## config.mk

```make
export PLATFORM = asap7
export DESIGN_NAME = linear_proj_scheduler
export DESIGN_NICKNAME = d
export VERILOG_FILES = /design/src/rtl/linear_proj_pkg.sv /design/src/rtl/input_load_tracker.sv /design/src/rtl/linear_proj_scheduler.sv
export SDC_FILE = /design/constraint.sdc
export NUM_CORES = 1
export LEC_CHECK = 0
export ABC_CLOCK_PERIOD_IN_PS = 190
export BUFFER_PORTS_ARGS = -buffer_cell BUFx3_ASAP7_75t_R
export CORE_UTILIZATION = 39
export CORNER = BC
export CTS_CLUSTER_DIAMETER = 5
export DETAILED_ROUTE_END_ITERATION = 12
export HOLD_SLACK_MARGIN = 15.0
export PLACE_DENSITY = 0.64
export SLEW_MARGIN = 25
export SYNTH_ARGS = -nofsm -noshare
export SYNTH_HDL_FRONTEND = slang
export SYNTH_HIERARCHICAL = 1
export SYNTH_MINIMUM_KEEP_SIZE = 0
export SYNTH_SLANG_ARGS = --single-unit
```

## constraint.sdc

```tcl
# times in ps, capacitances in fF
create_clock -name clk -period 190 [get_ports clk]
set_input_delay 28.5 -clock clk [delete_from_list [all_inputs] [get_ports clk]]
set_output_delay 28.5 -clock clk [all_outputs]
set_load 5 [all_outputs]
```

## src/rtl/linear_proj_pkg.sv

```systemverilog
`default_nettype none
// ============================================================================
// Module      : linear_proj_pkg
// Description : Shared constants and enumerations for the linear projection
//               sequencing controller (matrix A size, tiling, head count,
//               projection selector and scheduler state encodings).
// Revision    : 1.0 - initial release
// ============================================================================
package linear_proj_pkg;

  localparam int NUM_A_ELEMENTS = 64;
  localparam int ADDR_WIDTH_A   = 6;
  localparam int TOTAL_INPUT_W  = 4;
  localparam int NUM_HEADS      = 4;

  typedef enum logic [1:0] {
    PROJ_Q = 2'd0,
    PROJ_K = 2'd1,
    PROJ_V = 2'd2
  } proj_sel_t;

  typedef enum logic [2:0] {
    S_LOAD   = 3'd0,
    S_ISSUE  = 3'd1,
    S_WAIT   = 3'd2,
    S_RESULT = 3'd3,
    S_DONE   = 3'd4
  } sched_state_t;

endpackage
`default_nettype wire

```

## src/rtl/input_load_tracker.sv

```systemverilog
`default_nettype none
// ============================================================================
// Module      : input_load_tracker
// Description : Snoops both write ports of the input-matrix BRAM and keeps a
//               per-word written bitmap. o_loaded is high once every word of
//               matrix A has been written at least once.
// Ports       : clk, rst_n        - clock, synchronous active-low reset
//               i_track           - accumulate accepted writes into bitmap
//               i_restart         - replace bitmap with this cycle's writes
//                                   (only when a write is actually accepted)
//               i_ena/i_wea/i_addra, i_enb/i_web/i_addrb - snooped ports
//               o_wr_any          - an in-range write is present this cycle
//               o_loaded          - all bitmap bits set
// Revision    : 1.0 - initial release
// ============================================================================
module input_load_tracker #(
  parameter int NUM_A_ELEMENTS = 64,
  parameter int ADDR_WIDTH_A   = 6
) (
  input  logic                    clk,
  input  logic                    rst_n,
  input  logic                    i_track,
  input  logic                    i_restart,
  input  logic                    i_ena,
  input  logic                    i_wea,
  input  logic [ADDR_WIDTH_A-1:0] i_addra,
  input  logic                    i_enb,
  input  logic                    i_web,
  input  logic [ADDR_WIDTH_A-1:0] i_addrb,
  output logic                    o_wr_any,
  output logic                    o_loaded
);

  localparam logic [NUM_A_ELEMENTS-1:0] c_one = {{(NUM_A_ELEMENTS-1){1'b0}}, 1'b1};

  logic [NUM_A_ELEMENTS-1:0] r_bitmap;
  logic                      w_hit_a;
  logic                      w_hit_b;
  logic [NUM_A_ELEMENTS-1:0] w_set;

  assign w_hit_a = i_ena & i_wea & (int'(i_addra) < NUM_A_ELEMENTS);
  assign w_hit_b = i_enb & i_web & (int'(i_addrb) < NUM_A_ELEMENTS);

  // OR-ing the two one-hot masks makes a same-address dual write count once.
  assign w_set = (w_hit_a ? (c_one << i_addra) : '0) |
                 (w_hit_b ? (c_one << i_addrb) : '0);

  assign o_wr_any = w_hit_a | w_hit_b;
  assign o_loaded = &r_bitmap;

  always_ff @(posedge clk) begin
    if (!rst_n) begin
      r_bitmap <= '0;
    end else if (i_restart && o_wr_any) begin
      r_bitmap <= w_set;
    end else if (i_track) begin
      r_bitmap <= r_bitmap | w_set;
    end
  end

endmodule
`default_nettype wire

```

## src/rtl/linear_proj_scheduler.sv

```systemverilog
`default_nettype none
// ============================================================================
// Module      : linear_proj_scheduler
// Description : Waits for matrix A to be fully written, then issues one core
//               start per (tile, projection, head) job, head innermost,
//               waits for each core completion and pulses out_valid. Raises
//               done after the final job; the next write restarts loading.
// Ports       : clk, rst_n                    - clock, sync active-low reset
//               in_mat_ena/wea/wr_addra       - snooped BRAM port A
//               in_mat_enb/web/wr_addrb       - snooped BRAM port B
//               core_start / core_done        - projection core handshake
//               proj_sel, head_sel, tile_idx  - current job selectors
//               busy, out_valid, done         - status decoded from state
//               err_overwrite                 - sticky write-while-busy flag
// Revision    : 1.0 - initial release
// ============================================================================
module linear_proj_scheduler #(
  parameter int NUM_A_ELEMENTS = linear_proj_pkg::NUM_A_ELEMENTS,
  parameter int ADDR_WIDTH_A   = linear_proj_pkg::ADDR_WIDTH_A,
  parameter int TOTAL_INPUT_W  = linear_proj_pkg::TOTAL_INPUT_W,
  parameter int NUM_HEADS      = linear_proj_pkg::NUM_HEADS
) (
  input  logic                             clk,
  input  logic                             rst_n,
  input  logic                             in_mat_ena,
  input  logic                             in_mat_wea,
  input  logic [ADDR_WIDTH_A-1:0]          in_mat_wr_addra,
  input  logic                             in_mat_enb,
  input  logic                             in_mat_web,
  input  logic [ADDR_WIDTH_A-1:0]          in_mat_wr_addrb,
  output logic                             core_start,
  input  logic                             core_done,
  output logic [1:0]                       proj_sel,
  output logic [$clog2(NUM_HEADS)-1:0]     head_sel,
  output logic [$clog2(TOTAL_INPUT_W)-1:0] tile_idx,
  output logic                             busy,
  output logic                             out_valid,
  output logic                             done,
  output logic                             err_overwrite
);

  import linear_proj_pkg::*;

  localparam int HW = $clog2(NUM_HEADS);
  localparam int TW = $clog2(TOTAL_INPUT_W);
  localparam logic [HW-1:0] c_head_last = HW'(NUM_HEADS - 1);
  localparam logic [TW-1:0] c_tile_last = TW'(TOTAL_INPUT_W - 1);

  sched_state_t  r_state;
  sched_state_t  w_next;
  proj_sel_t     r_proj;
  logic [HW-1:0] r_head;
  logic [TW-1:0] r_tile;
  logic          r_err;
  logic          w_wr_any;
  logic          w_loaded;
  logic          w_last;
  logic          w_restart;

  input_load_tracker #(
    .NUM_A_ELEMENTS (NUM_A_ELEMENTS),
    .ADDR_WIDTH_A   (ADDR_WIDTH_A)
  ) u_tracker (
    .clk       (clk),
    .rst_n     (rst_n),
    .i_track   (r_state == S_LOAD),
    .i_restart (r_state == S_DONE),
    .i_ena     (in_mat_ena),
    .i_wea     (in_mat_wea),
    .i_addra   (in_mat_wr_addra),
    .i_enb     (in_mat_enb),
    .i_web     (in_mat_web),
    .i_addrb   (in_mat_wr_addrb),
    .o_wr_any  (w_wr_any),
    .o_loaded  (w_loaded)
  );

  assign w_last    = (r_tile == c_tile_last) && (r_proj == PROJ_V) && (r_head == c_head_last);
  assign w_restart = (r_state == S_DONE) && w_wr_any;

  always_ff @(posedge clk) begin
    if (!rst_n) begin
      r_state <= S_LOAD;
    end else begin
      r_state <= w_next;
    end
  end

  always_comb begin
    w_next     = r_state;
    core_start = 1'b0;
    out_valid  = 1'b0;
    busy       = 1'b0;
    done       = 1'b0;
    case (r_state)
      S_LOAD: begin
        if (w_loaded) w_next = S_ISSUE;
      end
      S_ISSUE: begin
        core_start = 1'b1;
        busy       = 1'b1;
        w_next     = S_WAIT;
      end
      S_WAIT: begin
        busy = 1'b1;
        if (core_done) w_next = S_RESULT;
      end
      S_RESULT: begin
        out_valid = 1'b1;
        busy      = 1'b1;
        w_next    = w_last ? S_DONE : S_ISSUE;
      end
      S_DONE: begin
        done = 1'b1;
        if (w_wr_any) w_next = S_LOAD;
      end
      default: w_next = S_LOAD;
    endcase
  end

  // Selectors only move on RESULT exit so they stay stable from start to
  // out_valid; after the last job they hold until a restart write.
  always_ff @(posedge clk) begin
    if (!rst_n || w_restart) begin
      r_proj <= PROJ_Q;
      r_head <= '0;
      r_tile <= '0;
    end else if (r_state == S_RESULT && !w_last) begin
      if (r_head == c_head_last) begin
        r_head <= '0;
        case (r_proj)
          PROJ_Q:  r_proj <= PROJ_K;
          PROJ_K:  r_proj <= PROJ_V;
          default: begin
            r_proj <= PROJ_Q;
            r_tile <= r_tile + 1'b1;
          end
        endcase
      end else begin
        r_head <= r_head + 1'b1;
      end
    end
  end

  always_ff @(posedge clk) begin
    if (!rst_n) begin
      r_err <= 1'b0;
    end else if (busy && w_wr_any) begin
      r_err <= 1'b1;
    end
  end

  assign proj_sel      = r_proj;
  assign head_sel      = r_head;
  assign tile_idx      = r_tile;
  assign err_overwrite = r_err;

endmodule
`default_nettype wire

```

Yosys cells after proc, flatten, opt, wreduce, memory -nomap -nowiden --
Index checks and enable logic that the tools add are counted.
Storage, ports and cells: register bits 74, output and inout port bits 11, logic and storage cells 59
Operators by class: bitwise logic cells 6, mux-type cells 15, equality and inequality tests 11, shift operators 2, add/subtract/negate cells 2, reduce and logical (&&, ||, !) cells 17
Operator list (count):
- 2-to-1 mux 64 bit | 4
- bitwise OR 64 bit | 2
- left shift 1 x 6 -> 64 bit (first input constant) | 2
- AND reduction 64 bit | 1
- case mux 3 bit (5 select lines) | 1
- 2-to-1 mux 3 bit | 4
- == test 2 bit (second input constant) | 3
- == test 3 x 2 -> 1 bit (second input constant) | 2
- != test 2 bit (second input constant) | 3
- AND reduction 3 bit | 2
- logical AND 1 bit | 5
- adder 2 x 1 -> 2 bit (second input constant) | 2
- 2-to-1 mux 1 bit | 4
- case mux 2 bit (2 select lines) | 1
- == test 3 x 1 -> 1 bit (second input constant) | 1
- == test 3 bit (second input constant) | 1
- zero test 3 bit | 1
- OR reduction 3 bit | 1
- bitwise AND 1 bit | 2
- == test 2 x 1 -> 1 bit (second input constant) | 1
- zero test 1 bit | 2
- zero test 2 bit | 1
- 2-to-1 mux 2 bit | 1
- AND reduction 2 bit | 1
- other kinds (5) | 5

Logic depth before layout (Yosys ltp) --
Gate-level depths: netlist of run 1.
depth in word-level cells 6, depth in mapped cells 10, depth with buffers taken out 8

Hierarchy --
Netlist of run 1, hierarchy kept.
By module, submodules not included:
- input_load_tracker | area each 56.716 sq um, instances 1, cells an instance 397, sequential area each 18.662 sq um
- linear_proj_scheduler | area each 8.340 sq um, instances 1, cells an instance 69, sequential area each 2.916 sq um

Worst setup path after synthesis of run 1 --
OpenSTA, ideal clock, no wires.
path kind flip-flop to flip-flop, start register r_state[0], end register u_tracker.r_bitmap[28], path slack -24.8 ps, library setup time 14.9 ps, buffers on the path 3, arrival time 199.8 ps, cell stages (with the launch flop) 11, path through DFFHQNx1 -> BUFx4f -> NAND2x1 -> OR2x4 -> INVx1 -> AND2x4 -> NOR2x2 -> BUFx6f -> BUFx12f -> OAI22x1 -> AND2x4
Between the ends: longest elaborated chain between the ends 3
RTL lines:
- from (decl) | RTL line linear_proj_scheduler.sv:49 | sched_state_t r_state;
- from (signal assigned) | RTL line linear_proj_scheduler.sv:85 | r_state <= w_next;
- == test 3 bit | RTL line linear_proj_scheduler.sv:67 | .i_restart (r_state == S_DONE),
- logical AND 1 bit | RTL line input_load_tracker.sv:54 | end else if (i_restart && o_wr_any) begin
- 2-to-1 mux 64 bit or nonzero test 2 bit (tied branches)
- to (signal assigned) | RTL line input_load_tracker.sv:55 | r_bitmap <= w_set;
- to (signal assigned) | RTL line input_load_tracker.sv:57 | r_bitmap <= r_bitmap | w_set;
- to (decl) | RTL line input_load_tracker.sv:36 | logic [NUM_A_ELEMENTS-1:0] r_bitmap;
Parallel ways exist; a longest one is shown, timed or not. A chain may end at the register's enable or synchronous reset.

Worst setup path in the final report of run 1 --
start register u_tracker.r_bitmap[5], end register r_state[0]
Between the ends: longest elaborated chain between the ends 3
RTL lines:
- AND reduction 64 bit | RTL line input_load_tracker.sv:49 | assign o_loaded = &r_bitmap;
- named net w_loaded | RTL line linear_proj_scheduler.sv:56 | logic w_loaded;
- != test 2 bit (no source line)
- AND reduction 3 bit (no source line)
The timed path passes the listed nets, and every way through them passes these cells.

==> qor.json, run 1 <==
{
  "drt-vias-per-instance": {"value": 7.64},
  "clock_sink_count": {"value": 74},
  "drt_pre_antenna_iters": {"value": 4},
  "rows": {"value": 47},
  "grt.overflow.total": {"value": 0},
  "detailed_placer_s_ending_hpwl": {"value": 1110, "unit": "um"},
  "vias": {"value": 4987},
  "worst_skew_pair_latency": {"value": 49, "unit": "ps"},
  "max_slew_margin": {"value": 79.5, "unit": "%"},
  "crit_share_post_route": {"value": 107, "unit": "%"},
  "timing.critical_path.buf_inv": {"value": 0},
  "routed_wire_length_per_instance": {"value": 2.29, "unit": "um"},
  "maxClockFrequency": {"value": 4900, "unit": "MHz"},
  "route.final.wire_length": {"value": 1500, "unit": "um"},
  "whs_path_depth": {"value": 2},
  "netlist_area": {"value": 65.1, "unit": "um2"},
  "timing.critical_path.mode_cell": {"value": "OR4x1"},
  "synth_top_cells_by_area": {"value": "DFFHQNx1, OAI22x1, AOI22x1, AND2x2, AND4x1"},
  "gp_routability_congestion": {"value": 0.580},
  "timing.critical_path.required": {"value": 230, "unit": "ps"},
  "synth_cell_types": {"value": 31},
  "floorplan.die_area": {"value": 222, "unit": "um2"},
  "synth_flop_cell": {"value": "DFFHQNx1"},
  "die-height": {"value": 14.9, "unit": "um"},
  "finalWorstPathRequiredPeriod": {"value": 204, "unit": "ps"},
  "synth-async-reset-ratio": {"value": 0, "unit": "%"},
  "synthAdderAreaFrac": {"value": 0, "unit": "%"},
  "gr-usage-all-layers": {"value": 8.11, "unit": "%"},
  "slew_viol_final": {"value": 0},
  "number_of_global_route_vias_before_repair": {"value": 4505},
  "synth_comb_area_leader": {"value": "compound AO/OA/AOI/OAI gates"},
  "finalHoldViolations": {"value": 0},
  "timing.critical_path.max_delay_family": {"value": "simple AND/OR/NAND/NOR gates"},
  "max-clock-path-buffers": {"value": 2},
  "worstSetupPathType": {"value": "reg -> reg"},
  "drt_drc_violations_left": {"value": 0},
  "syn2layout_area_growth": {"value": 20.8, "unit": "%"},
  "netlist_instances": {"value": 466},
  "htree_levels": {"value": 3},
  "synth_register_bits": {"value": 74},
  "cts_made_buffers": {"value": 9},
  "post_route_cells_drive_above_1_share": {"value": 42.6, "unit": "%"},
  "worst_hold_path_type": {"value": "in -> reg"},
  "io-pin-count": {"value": 30},
  "yosysWarnings": {"value": 33},
  "grt_setup_unrepaired": {"value": "yes"},
  "failing_checks": {"value": "negative setup slack"},
  "die_width": {"value": 14.9, "unit": "um"},
  "worstReg2RegEnd": {"value": "r_state[0]"},
  "crit_chain": {"value": "OR4x1 -> OR5x1 -> OR4x1 -> NOR2x1 -> AND2x2 -> AO21x1 -> OA21x2 -> OA211x2"},
  "detail-route-antenna-nets": {"value": 0},
  "post_place_cell_area": {"value": 73.4, "unit": "um2"},
  "port_buffers": {"value": 29},
  "tritoncts": {"value": "done"},
  "initialDrtViolationCount": {"value": 226},
  "grt_pass1_wl": {"value": 2320, "unit": "um"},
  "worst_clock_skew": {"value": 3.19, "unit": "ps"},
  "total_leakage_power": {"value": 61.9, "unit": "nW"},
  "timing.hold.ws": {"value": 17.5, "unit": "ps"},
  "clock_edge_transition_at_the_registers_on_the_reported_setup_and_hold_paths": {"value": 19, "unit": "ps"},
  "post_synthesis_xor_xnor_area_fraction": {"value": 0, "unit": "%"},
  "synthesis.area_per_instance": {"value": 0.140, "unit": "um2"},
  "core": {"value": 163, "unit": "um2"},
  "design_power_total": {"value": 1.31, "unit": "mW"},
  "worstMarginPinSlew": {"value": 65.6, "unit": "ps"},
  "slowest_stage": {"value": "DFFHQNx1"},
  "worst_r2r_startpoint": {"value": "u_tracker/r_bitmap[5]"},
  "start_kind": {"value": "register"},
  "ir_drop": {"value": 5920, "unit": "uV"},
  "setup_viol": {"value": 7},
  "cts_root_buffer": {"value": "BUFx4"},
  "pin_count_of_the_biggest_net_entering_global_routing": {"value": 29},
  "max-cap-violations": {"value": 0},
  "post_synth_and_or_nand_nor_area_fraction": {"value": 26.2, "unit": "%"},
  "fin_ws": {"value": -14.1, "unit": "ps"},
  "setup.worst_path.end_class": {"value": "register"},
  "hold_path.startpoint": {"value": "rst_n"},
  "power-per-cell-area": {"value": 16600, "unit": "nW/um2"},
  "synth_compound_gate_area_share": {"value": 31.2, "unit": "%"},
  "n_antenna_cell": {"value": 0},
  "worst_path_largest_cell_delay": {"value": 40, "unit": "ps"},
  "synth_fp_nets": {"value": 485},
  "yosysSeqAreaShare": {"value": 33.2, "unit": "%"},
  "initial_utilization": {"value": 39.9, "unit": "%"},
  "worst-r2r-setup-slack": {"value": -14, "unit": "ps"},
  "final_design_area_no_fill": {"value": 78.6, "unit": "um2"},
  "synth_largest_area_cell": {"value": "DFFHQNx1"},
  "worstPathMaxFanout": {"value": 2},
  "fin_tns_setup": {"value": -24.2, "unit": "ps"},
  "timing.hold.worst_endpoint": {"value": "r_state[1]"},
  "cp.arrival": {"value": 245, "unit": "ps"},
  "outcome": {"value": "finished with violations"},
  "post-synth-top-area-fraction": {"value": 33.2, "unit": "%"},
  "timing.reg2reg.worst_path_depth": {"value": 8},
  "design.final.nets": {"value": 573}
}
==> sequential cells by signal (all words and copies together), names as in the netlist <==
name,flops
err_overwrite,1
u_tracker/r_bitmap,64
tile_idx,2
r_state,3
head_sel,2
proj_sel,2
==> power by group <==
| group | internal [mW] | leakage (nW) | switching, mW |
|---|---|---|---|
| logic | 0.0438 | 47.3 | 0.0743 |
| clock network | 0.366 | 2.43 | 0.230 |
| registers | 0.591 | 12.3 | 0.00260 |
==> kinds of logic after synthesis <==
family                 after synthesis
AND/OR/NAND/NOR                    168
AO/OA/AOI/OAI                      148
buffers and inverters               76
flip-flops                          74
==> synthesized netlist by cell type (2+ instances only) <==
| cell | number |
|---|---|
| AND2x2 | 49 |
| AND2x4 | 21 |
| AND3x1 | 18 |
| AND4x1 | 35 |
| AND5x1 | 2 |
| AO21x1 | 9 |
| AO32x1 | 5 |
| AOI22x1 | 58 |
| BUFx12f | 3 |
| BUFx2 | 34 |
| BUFx3 | 4 |
| BUFx4f | 4 |
| BUFx5 | 2 |
| BUFx6f | 4 |
| DFFHQNx1 | 74 |
| INVx1 | 23 |
| NAND2x1 | 2 |
| NOR2x1 | 12 |
| OA211x2 | 4 |
| OA21x2 | 9 |
| OAI21x1 | 3 |
| OAI22x1 | 59 |
| OR3x1 | 6 |
| OR4x1 | 11 |
| OR5x1 | 9 |
==> worst reg2reg max path, stage by stage, from the launching register on <==
cell	delay [ps]
DFFHQNx1	40
OR4x1	28
OR5x1	30
OR4x1	29
NOR2x1	8
AND2x2	15
AO21x1	13
OA21x2	16
OA211x2	18
==> worst max-delay path by stage <==
stage | startpoint | to | slack (ps) | cells past startpoint
6_report | u_tracker/r_bitmap[5] | r_state[0] | -14 | 8
5_1_grt | u_tracker/r_bitmap[16] | r_state[0] | -18 | 8
4_1_cts | u_tracker/r_bitmap[16] | r_state[0] | -14 | 8
3_5_place_dp | u_tracker/r_bitmap[51] | r_state[0] | -17 | 8
3_3_place_gp | u_tracker/r_bitmap[18] | r_state[0] | -16 | 8
2_1_floorplan | u_tracker/r_bitmap[4] | r_state[0] | -8 | 8
==> cell usage in the layout (no fill, tap or decap), types with 2 or more instances in the layout <==
master / count
NAND2x1: 2
AND3x1: 17
AND5x1: 2
AOI22x1: 58
OAI21x1: 3
NOR2x1: 12
INVx3: 3
OR5x1: 9
OAI22x1: 59
BUFx2: 2
OR3x1: 5
BUFx3: 104
OR4x1: 11
OA21x2: 9
INVx1: 21
OA211x2: 4
AND4x1: 35
AO21x1: 9
AO32x1: 5
AND2x2: 49
BUFx4f: 3
BUFx6f: 15
AND2x4: 21
BUFx12f: 4
BUFx4: 9
BUFx24: 3
DFFHQNx1: 73
==> final cells by class <==
cell class / count / area, um2
Clock buffer: 13 / 2.46
Multi-Input combinational cell: 316 / 37.4
Timing Repair Buffer: 128 / 12.8
Tap cell: 94 / 2.74
Sequential cell: 74 / 21.6
Clock inverter: 3 / 0.219
Fill cell: 785 / 84.5
Inverter: 25 / 1.33
==> timing repair <==
item / CTS / global route
resized for setup: 5 / 17
endpoints found under the setup margin: 4 / 56
gates cloned: 0 / 3
endpoints found under the hold margin: 1 / 0
hold buffers: 1 / 0
setup buffers: 4 / 11
pin swaps: 8 / 21
==> layer usage <==
layer  wire [um]  vias up  GRT usage [%]  part of all wire (%)
M1             -     1932              -                     -
M5            17        0           1.46                   1.1
M6             0        0              0                     0
M4           137       21           2.19                   9.2
M2           620     2752           19.8                    41
M3           720      282           15.9                    48
M7             0        -              0                     0
==> stage by stage <==
stage	worst slack, ps	cells	utilization, %
3_5_place_dp	-17.3	619	45.0
3_3_place_gp	-16.0	619	45.0
6_report	-14.1	653	48.2
5_1_grt	-18.5	653	48.2
4_1_cts	-13.6	640	47.0
2_1_floorplan	-8.27	466	-
Power figures use the tool's default switching activity.
==> run 2: changes to the inputs <==
--- a/config.mk
+++ b/config.mk
@@ -13,6 +13,7 @@
 export DETAILED_ROUTE_END_ITERATION = 12
 export HOLD_SLACK_MARGIN = 15.0
 export PLACE_DENSITY = 0.64
+export RECOVER_POWER = 100
 export SLEW_MARGIN = 25
 export SYNTH_ARGS = -nofsm -noshare
 export SYNTH_HDL_FRONTEND = slang
==> run 2 against run 1 <==
  * Sequential power barely moved
  * The flow still finishes with violations (negative setup slack)
  * Register-to-register slack about the same
  * Power about the same
  * Global-route usage unchanged
  * Sequential share of layout area barely moved
  * Flip-flop and latch count unchanged
  * Die area unchanged
  * Largest cell class unchanged
  * Design area about the same
  * Non-clock buffer count is the same
  * Clock power about the same
  * First-iteration DRC count did not move
  * Critical endpoint unchanged
==> qor.json, run 2 (synthesis results as in run 1) <==
{
  "route.layer.m2.wl": {"value": 622, "unit": "um", "change": "+0.32%"},
  "clock_sink_count": {"value": 74, "change": "unchanged"},
  "drt_drc_violations_left": {"value": 0, "change": "unchanged"},
  "detail-route-antenna-nets": {"value": 0, "change": "unchanged"},
  "largest_register_ff_count": {"value": 64, "change": "unchanged"},
  "die-height": {"value": 14.9, "unit": "um", "change": "unchanged"},
  "worst_hold_path_type": {"value": "in -> reg"},
  "grt.overflow.total": {"value": 0, "change": "unchanged"},
  "fin_ws": {"value": -14.1, "unit": "ps", "change": "+0.00340 ps"},
  "maxClockFrequency": {"value": 4900, "unit": "MHz", "change": "about the same"},
  "initial_utilization": {"value": 39.9, "unit": "%", "change": "unchanged"},
  "fin_tns_setup": {"value": -32.4, "unit": "ps", "change": "-8.17 ps"},
  "largest-register": {"value": "u_tracker/r_bitmap"},
  "timing.hold.worst_endpoint": {"value": "err_overwrite"},
  "setup_viol": {"value": 9, "change": "+2"},
  "largestRegisters": {"value": "u_tracker/r_bitmap (64), r_state (3)"},
  "hold_path.startpoint": {"value": "rst_n"},
  "routed-wl-m4": {"value": 136, "unit": "um", "change": "-0.73%"},
  "most-common-layout-cells": {"value": "BUFx3, DFFHQNx1, OAI22x1"},
  "power-per-cell-area": {"value": 16600, "unit": "nW/um2", "change": "about the same"},
  "detailed_placer_s_ending_hpwl": {"value": 1110, "unit": "um", "change": "unchanged"},
  "grt_setup_unrepaired": {"value": "yes"},
  "timing.reg2reg.worst_path_depth": {"value": 8, "change": "unchanged"},
  "worstSetupPathType": {"value": "reg -> reg"},
  "vias": {"value": 4986, "change": "-0.020%"},
  "floorplan.die_area": {"value": 222, "unit": "um2", "change": "unchanged"},
  "failing_checks": {"value": "negative setup slack"},
  "post_route_cells_drive_above_1_share": {"value": 42.4, "unit": "%", "change": "-0.18 points"},
  "clock_edge_transition_at_the_registers_on_the_reported_setup_and_hold_paths": {"value": 19, "unit": "ps", "change": "about the same"},
  "syn2layout_area_growth": {"value": 20.7, "unit": "%", "change": "about the same"},
  "gr-usage-all-layers": {"value": 8.11, "unit": "%", "change": "unchanged"},
  "gr-usage-m2": {"value": 19.8, "unit": "%", "change": "unchanged"},
  "worstPathMaxFanout": {"value": 2, "change": "unchanged"},
  "tritoncts": {"value": "done"},
  "finalWorstPathRequiredPeriod": {"value": 204, "unit": "ps", "change": "-0.00340 ps"},
  "final_common_cell": {"value": "BUFx3"},
  "whs_path_depth": {"value": 2, "change": "unchanged"},
  "worst_clock_skew": {"value": 3.19, "unit": "ps", "change": "+0.00353 ps"},
  "dpl_worst_slack": {"value": -17.3, "unit": "ps", "change": "unchanged"},
  "routed_wire_length_per_instance": {"value": 2.29, "unit": "um", "change": "about the same"},
  "max-clock-path-buffers": {"value": 2, "change": "unchanged"},
  "post_place_cell_area": {"value": 73.4, "unit": "um2", "change": "unchanged"},
  "pin_count_of_the_biggest_net_entering_global_routing": {"value": 29, "change": "unchanged"},
  "cp.arrival": {"value": 245, "unit": "ps", "change": "about the same"},
  "port_buffers": {"value": 29, "change": "unchanged"},
  "n_fill_cell": {"value": 787, "change": "+0.25%"},
  "core": {"value": 163, "unit": "um2", "change": "unchanged"},
  "slew_viol_final": {"value": 0, "change": "unchanged"},
  "initialDrtViolationCount": {"value": 226, "change": "unchanged"},
  "route.final.wire_length": {"value": 1500, "unit": "um", "change": "about the same"},
  "worst_skew_pair_latency": {"value": 49, "unit": "ps", "change": "about the same"},
  "crit_share_post_route": {"value": 107, "unit": "%", "change": "about the same"},
  "global_route.usage.m3": {"value": 15.9, "unit": "%", "change": "unchanged"},
  "final_design_area_no_fill": {"value": 78.5, "unit": "um2", "change": "about the same"},
  "n_antenna_cell": {"value": 0, "change": "unchanged"},
  "outcome": {"value": "finished with violations"},
  "die_width": {"value": 14.9, "unit": "um", "change": "unchanged"},
  "grt_pass1_wl": {"value": 2320, "unit": "um", "change": "unchanged"},
  "timing.critical_path.required": {"value": 230, "unit": "ps", "change": "about the same"},
  "number_of_global_route_vias_before_repair": {"value": 4505, "change": "unchanged"},
  "drt-vias-per-instance": {"value": 7.64, "change": "about the same"},
  "setup.worst_path.end_class": {"value": "register"},
  "max-cap-violations": {"value": 0, "change": "unchanged"},
  "m3WireLength": {"value": 720, "unit": "um", "change": "unchanged"},
  "timing.hold.ws": {"value": 17.3, "unit": "ps", "change": "-0.247 ps"},
  "gp_routability_congestion": {"value": 0.580, "change": "unchanged"},
  "cts_root_buffer": {"value": "BUFx4"},
  "worst_r2r_startpoint": {"value": "u_tracker/r_bitmap[5]"},
  "htree_levels": {"value": 3, "change": "unchanged"},
  "worstReg2RegEnd": {"value": "r_state[0]"},
  "ir_drop": {"value": 5920, "unit": "uV", "change": "unchanged"},
  "design.final.nets": {"value": 573, "change": "unchanged"},
  "start_kind": {"value": "register"},
  "worstMarginPinSlew": {"value": 67.0, "unit": "ps", "change": "+1.34 ps"},
  "grt_busiest_layer": {"value": "M2"},
  "m4_usage_in_global_routing": {"value": 2.19, "unit": "%", "change": "unchanged"},
  "utilization": {"value": 48.2, "unit": "%", "change": "about the same"},
  "total_leakage_power": {"value": 61.8, "unit": "nW", "change": "-0.27%"},
  "cts_made_buffers": {"value": 9, "change": "unchanged"},
  "finalHoldViolations": {"value": 0, "change": "unchanged"},
  "rows": {"value": 47, "change": "unchanged"},
  "worst-r2r-setup-slack": {"value": -14, "unit": "ps", "change": "about the same"},
  "io-pin-count": {"value": 30, "change": "unchanged"},
  "drt_pre_antenna_iters": {"value": 4, "change": "unchanged"},
  "max_slew_margin": {"value": 79.1, "unit": "%", "change": "-0.42 points"}
}
[run 2: changes by cell type in the layout (fill, tap and decap cells not counted)]
cell,change
BUFx2,+3
BUFx3,-3
OR3x1,+1
OR3x2,-1
[run 2: area by class of cell]
type | count | area, um2 | area share, %
Sequential cell | 74 | 21.6 | 27.5
Timing Repair Buffer | 128 | 12.8 | 16.3
Clock buffer | 13 | 2.46 | 3.14
Multi-Input combinational cell | 316 | 37.4 | 47.6
Tap cell | 94 | 2.74 | 3.49
Clock inverter | 3 | 0.219 | 0.278
Inverter | 25 | 1.33 | 1.69
[run 2: how the worst max path moves through the flow]
stage          depth (start not counted)  slack, ps    endpoint              startpoint
3_5_place_dp                           8        -17  r_state[0]  u_tracker/r_bitmap[51]
4_1_cts                                8        -14  r_state[0]  u_tracker/r_bitmap[16]
6_report                               8        -14  r_state[0]   u_tracker/r_bitmap[5]
5_1_grt                                8        -18  r_state[0]  u_tracker/r_bitmap[16]
2_1_floorplan                          8         -8  r_state[0]   u_tracker/r_bitmap[4]
3_3_place_gp                           8        -16  r_state[0]  u_tracker/r_bitmap[18]
[run 2: power breakdown]
group	switching (mW)	total [mW]	leakage (nW)	internal (mW)
clock	0.230	0.596	2.43	0.366
combinational	0.0744	0.118	47.1	0.0438
sequential	0.00260	0.593	12.3	0.591
total	0.307	1.31	61.8	1.00
[run 2: critical path, cell delays in order, from the launching register on]
cell and delay (ps):
DFFHQNx1 40, OR4x1 28, OR5x1 30, OR4x1 28, NOR2x1 8, AND2x2 15, AO21x1 13, OA21x2 16
OA211x2 18
[run 2: routing by layer]
layer	vias to the layer above	part of all wire [%]
M3	280	48
M1	1932	-
M7	-	0
M6	0	0
M4	21	9.1
M2	2753	42
M5	0	1.1
[run 2: what timing repair did]
action / CTS / global route
gates resized for setup: 5 / 17
setup buffers: 4 / 11
endpoints found under the setup margin: 4 / 56
hold buffers: 1 / 0
cloned: 0 / 3
hold endpoints to repair: 1 / 0
pin swaps: 8 / 21
[run 2: stage by stage]
stage          cells  power, mW
5_1_grt          653       1.33
6_report         653       1.31
2_1_floorplan    466      0.704
3_3_place_gp     619      0.732
3_5_place_dp     619      0.732
4_1_cts          640       1.31
==> run 3: changes to the inputs <==
--- a/config.mk
+++ b/config.mk
@@ -6,13 +6,13 @@
 export NUM_CORES = 1
 export LEC_CHECK = 0
 export ABC_CLOCK_PERIOD_IN_PS = 190
-export BUFFER_PORTS_ARGS = -buffer_cell BUFx3_ASAP7_75t_R
 export CORE_UTILIZATION = 39
 export CORNER = BC
 export CTS_CLUSTER_DIAMETER = 5
 export DETAILED_ROUTE_END_ITERATION = 12
+export DONT_BUFFER_PORTS = 1
 export HOLD_SLACK_MARGIN = 15.0
-export PLACE_DENSITY = 0.64
+export PLACE_DENSITY = 0.63
 export RECOVER_POWER = 100
 export SLEW_MARGIN = 25
 export SYNTH_ARGS = -nofsm -noshare
==> run 3 against run 2 <==
  * The run ends with negative hold slack, negative setup slack unresolved
  * Critical path depth stayed put
  * Flip-flop and latch count is the same
  * Power down 4.1%
  * Combinational power fell by 36%
  * Global-route usage fell by 0.059 points
  * Final cell count is 2.9% lower
  * Design area is 1.5% lower
  * Via count about the same
  * Maximum frequency is 2.0% lower
  * Clock skew grew 0.47 ps
==> qor.json, run 3 (synthesis results as in run 1) <==
{
  "htree_levels": {"value": 3, "change": "unchanged"},
  "power.share.combinational": {"value": 6.0, "unit": "%", "change": "-3.0 points"},
  "outcome": {"value": "finished with violations"},
  "worstPathMaxFanout": {"value": 2, "change": "unchanged"},
  "gp_routability_congestion": {"value": 0.575, "change": "-0.81%"},
  "power-per-cell-area": {"value": 16200, "unit": "nW/um2", "change": "-2.6%"},
  "drt_pre_antenna_iters": {"value": 4, "change": "unchanged"},
  "initial_utilization": {"value": 39.9, "unit": "%", "change": "unchanged"},
  "post_route_cells_drive_above_1_share": {"value": 40.4, "unit": "%", "change": "-2.0 points"},
  "finalWorstPathRequiredPeriod": {"value": 208, "unit": "ps", "change": "+4.15 ps"},
  "die-height": {"value": 14.9, "unit": "um", "change": "unchanged"},
  "slew_viol_final": {"value": 0, "change": "unchanged"},
  "cts_root_buffer": {"value": "BUFx4"},
  "max_slew_margin": {"value": 74.6, "unit": "%", "change": "-4.5 points"},
  "worstMarginPinSlew": {"value": 81.4, "unit": "ps", "change": "+14.5 ps"},
  "grt_pass1_wl": {"value": 2300, "unit": "um", "change": "-0.73%"},
  "failing_checks": {"value": "negative hold slack, negative setup slack"},
  "clock_sink_count": {"value": 74, "change": "unchanged"},
  "design.final.nets": {"value": 554, "change": "-3.3%"},
  "gr-usage-all-layers": {"value": 8.05, "unit": "%", "change": "-0.059 points"},
  "final_design_area_no_fill": {"value": 77.3, "unit": "um2", "change": "-1.5%"},
  "worst_skew_pair_latency": {"value": 49, "unit": "ps", "change": "about the same"},
  "worstSetupPathType": {"value": "reg -> reg"},
  "grt_setup_unrepaired": {"value": "yes"},
  "register_area": {"value": 21.6, "unit": "um2", "change": "unchanged"},
  "pin_count_of_the_biggest_net_entering_global_routing": {"value": 70, "change": "+140%"},
  "n_antenna_cell": {"value": 0, "change": "unchanged"},
  "detail-route-antenna-nets": {"value": 0, "change": "unchanged"},
  "number_of_global_route_vias_before_repair": {"value": 4496, "change": "-0.20%"},
  "most-common-layout-cells": {"value": "BUFx3, DFFHQNx1, OAI22x1"},
  "rows": {"value": 47, "change": "unchanged"},
  "fin_ws": {"value": -18.3, "unit": "ps", "change": "-4.15 ps"},
  "maxClockFrequency": {"value": 4800, "unit": "MHz", "change": "-2.0%"},
  "port_buffers": {"value": 0, "change": "-100%"},
  "route.layer.m2.wl": {"value": 575, "unit": "um", "change": "-7.6%"},
  "grt.overflow.total": {"value": 0, "change": "unchanged"},
  "setup.worst_path.end_class": {"value": "register"},
  "crit_share_post_route": {"value": 110, "unit": "%", "change": "+2.2 points"},
  "share_seq_of_total_power": {"value": 47.3, "unit": "%", "change": "+1.9 points"},
  "finalHoldViolations": {"value": 2, "change": "+2"},
  "multi_input_comb_area": {"value": 37.6, "unit": "um2", "change": "+0.55%"},
  "power_switching_share": {"value": 23.7, "unit": "%", "change": "+0.23 points"},
  "cts_made_buffers": {"value": 9, "change": "unchanged"},
  "tritoncts": {"value": "done"},
  "vias": {"value": 4989, "change": "+0.060%"},
  "start_kind": {"value": "register"},
  "largestRegisters": {"value": "u_tracker/r_bitmap (64), r_state (3)"},
  "n_fill_cell": {"value": 780, "change": "-0.89%"},
  "drt_drc_violations_left": {"value": 0, "change": "unchanged"},
  "routed-wl-m4": {"value": 176, "unit": "um", "change": "+29%"},
  "post_place_cell_area": {"value": 70.2, "unit": "um2", "change": "-4.3%"},
  "detailed_placer_s_ending_hpwl": {"value": 1050, "unit": "um", "change": "-4.9%"},
  "route.final.wire_length": {"value": 1540, "unit": "um", "change": "+2.7%"},
  "timing.hold.ws": {"value": -3.04, "unit": "ps", "change": "-20.3 ps"},
  "max-cap-violations": {"value": 0, "change": "unchanged"},
  "cp.arrival": {"value": 249, "unit": "ps", "change": "+4 ps"},
  "drt-vias-per-instance": {"value": 7.87, "change": "+3.1%"},
  "total_leakage_power": {"value": 61.5, "unit": "nW", "change": "-0.48%"},
  "initialDrtViolationCount": {"value": 117, "change": "-48%"},
  "power.share.clock": {"value": 46.7, "unit": "%", "change": "+1.1 points"},
  "largest_register_ff_count": {"value": 64, "change": "unchanged"},
  "worst_clock_skew": {"value": 3.67, "unit": "ps", "change": "+0.473 ps"},
  "timing.critical_path.required": {"value": 230, "unit": "ps", "change": "about the same"},
  "syn2layout_area_growth": {"value": 18.9, "unit": "%"},
  "worst_hold_path_type": {"value": "in -> reg"},
  "m3WireLength": {"value": 751, "unit": "um", "change": "+4.3%"},
  "largest-register": {"value": "u_tracker/r_bitmap"},
  "setup_viol": {"value": 29, "change": "+20"},
  "clock_edge_transition_at_the_registers_on_the_reported_setup_and_hold_paths": {"value": 20, "unit": "ps", "change": "about the same"},
  "max-clock-path-buffers": {"value": 2, "change": "unchanged"},
  "floorplan.die_area": {"value": 222, "unit": "um2", "change": "unchanged"},
  "cellInternalPower": {"value": 0.956, "unit": "mW", "change": "-4.4%"},
  "die_width": {"value": 14.9, "unit": "um", "change": "unchanged"},
  "core": {"value": 163, "unit": "um2", "change": "unchanged"},
  "io-pin-count": {"value": 30, "change": "unchanged"},
  "routed_wire_length_per_instance": {"value": 2.42, "unit": "um", "change": "+5.7%"},
  "switching_power": {"value": 0.298, "unit": "mW", "change": "-3.2%"},
  "ir_drop": {"value": 4910, "unit": "uV", "change": "-17%"}
}
-- run 3: changes by cell type in the layout (fill, tap and decap cells not counted), moves of 2 or more --
cell     before  now
BUFx12f       4    6
BUFx2         5   16
BUFx6f       15   10
BUFx3       101   73
BUFx4f        3    0
INVx3         3    1
INVx5         0    2
NOR2x2        1    3
-- run 3: what timing repair did --
action / in CTS / in global routing
hold endpoints to repair: 74 / 65
cloned: 0 / 10
endpoints found under the setup margin: 3 / 58
gates resized for setup: 5 / 25
pin swaps: 2 / 16
setup buffers: 2 / 12
hold buffers: 9 / 1
-- run 3: path summary, 6_finish.rpt --
path	from	endpoint	slack (ps)	cells after the start
worst max-delay path	u_tracker/r_bitmap[51]	r_state[0]	-18	8
worst min-delay path	rst_n	u_tracker/r_bitmap[0]	-3	1
worst max register to register	u_tracker/r_bitmap[51]	r_state[0]	-18	8
worst min register to register	u_tracker/r_bitmap[54]	u_tracker/r_bitmap[54]	47	2
-- run 3: area by class of cell --
cell class / instances / share of cell area [%]
Inverter: 25 / 1.70
Clock buffer: 12 / 2.88
Multi-Input combinational cell: 317 / 48.6
Tap cell: 94 / 3.54
Clock inverter: 4 / 0.509
Timing Repair Buffer: 108 / 14.8
Sequential cell: 74 / 27.9
-- run 3: routing by layer --
metal	track usage, %	up-vias	part of all wire, %
M1	-	1895	-
M2	18.6	2713	37
M3	15.3	346	49
M4	3.11	35	11
M5	2.28	0	2.1
M6	0	0	0
M7	0	-	0
-- run 3: power groups by stage --
| stage | Clock, mW | Sequential, mW | Combinational (mW) |
|---|---|---|---|
| finish | 0.586 | 0.592 | 0.0752 |
| CTS | 0.586 | 0.593 | 0.0734 |
| global placement | 0 | 0.616 | 0.0720 |
| global route | 0.604 | 0.592 | 0.0772 |
| floorplan | 0 | 0.616 | 0.0878 |
| detailed placement | 0 | 0.616 | 0.0724 |
-- run 3: per-stage QoR --
step	utilization [%]	TNS, ps	worst slack, ps	total power [mW]	instances
final	47.4	-122	-18.3	1.25	634
after global routing	47.4	-274	-21.4	1.27	634
after CTS	45.3	-69.7	-18.7	1.25	611
after detailed placement	43.0	-29.1	-18.9	0.689	584
after global placement	43.0	-28.5	-16.2	0.688	584
after floorplan	-	-75.6	-8.27	0.704	466
-- run 3: worst max-delay path, cell delays in order (launching register included) --
cell      delay [ps]
DFFHQNx1          41
OR4x1             28
OR5x1             31
OR4x1             31
NOR2x1             8
AND2x2            14
AO21x1            13
OA21x2            16
OA211x2           18
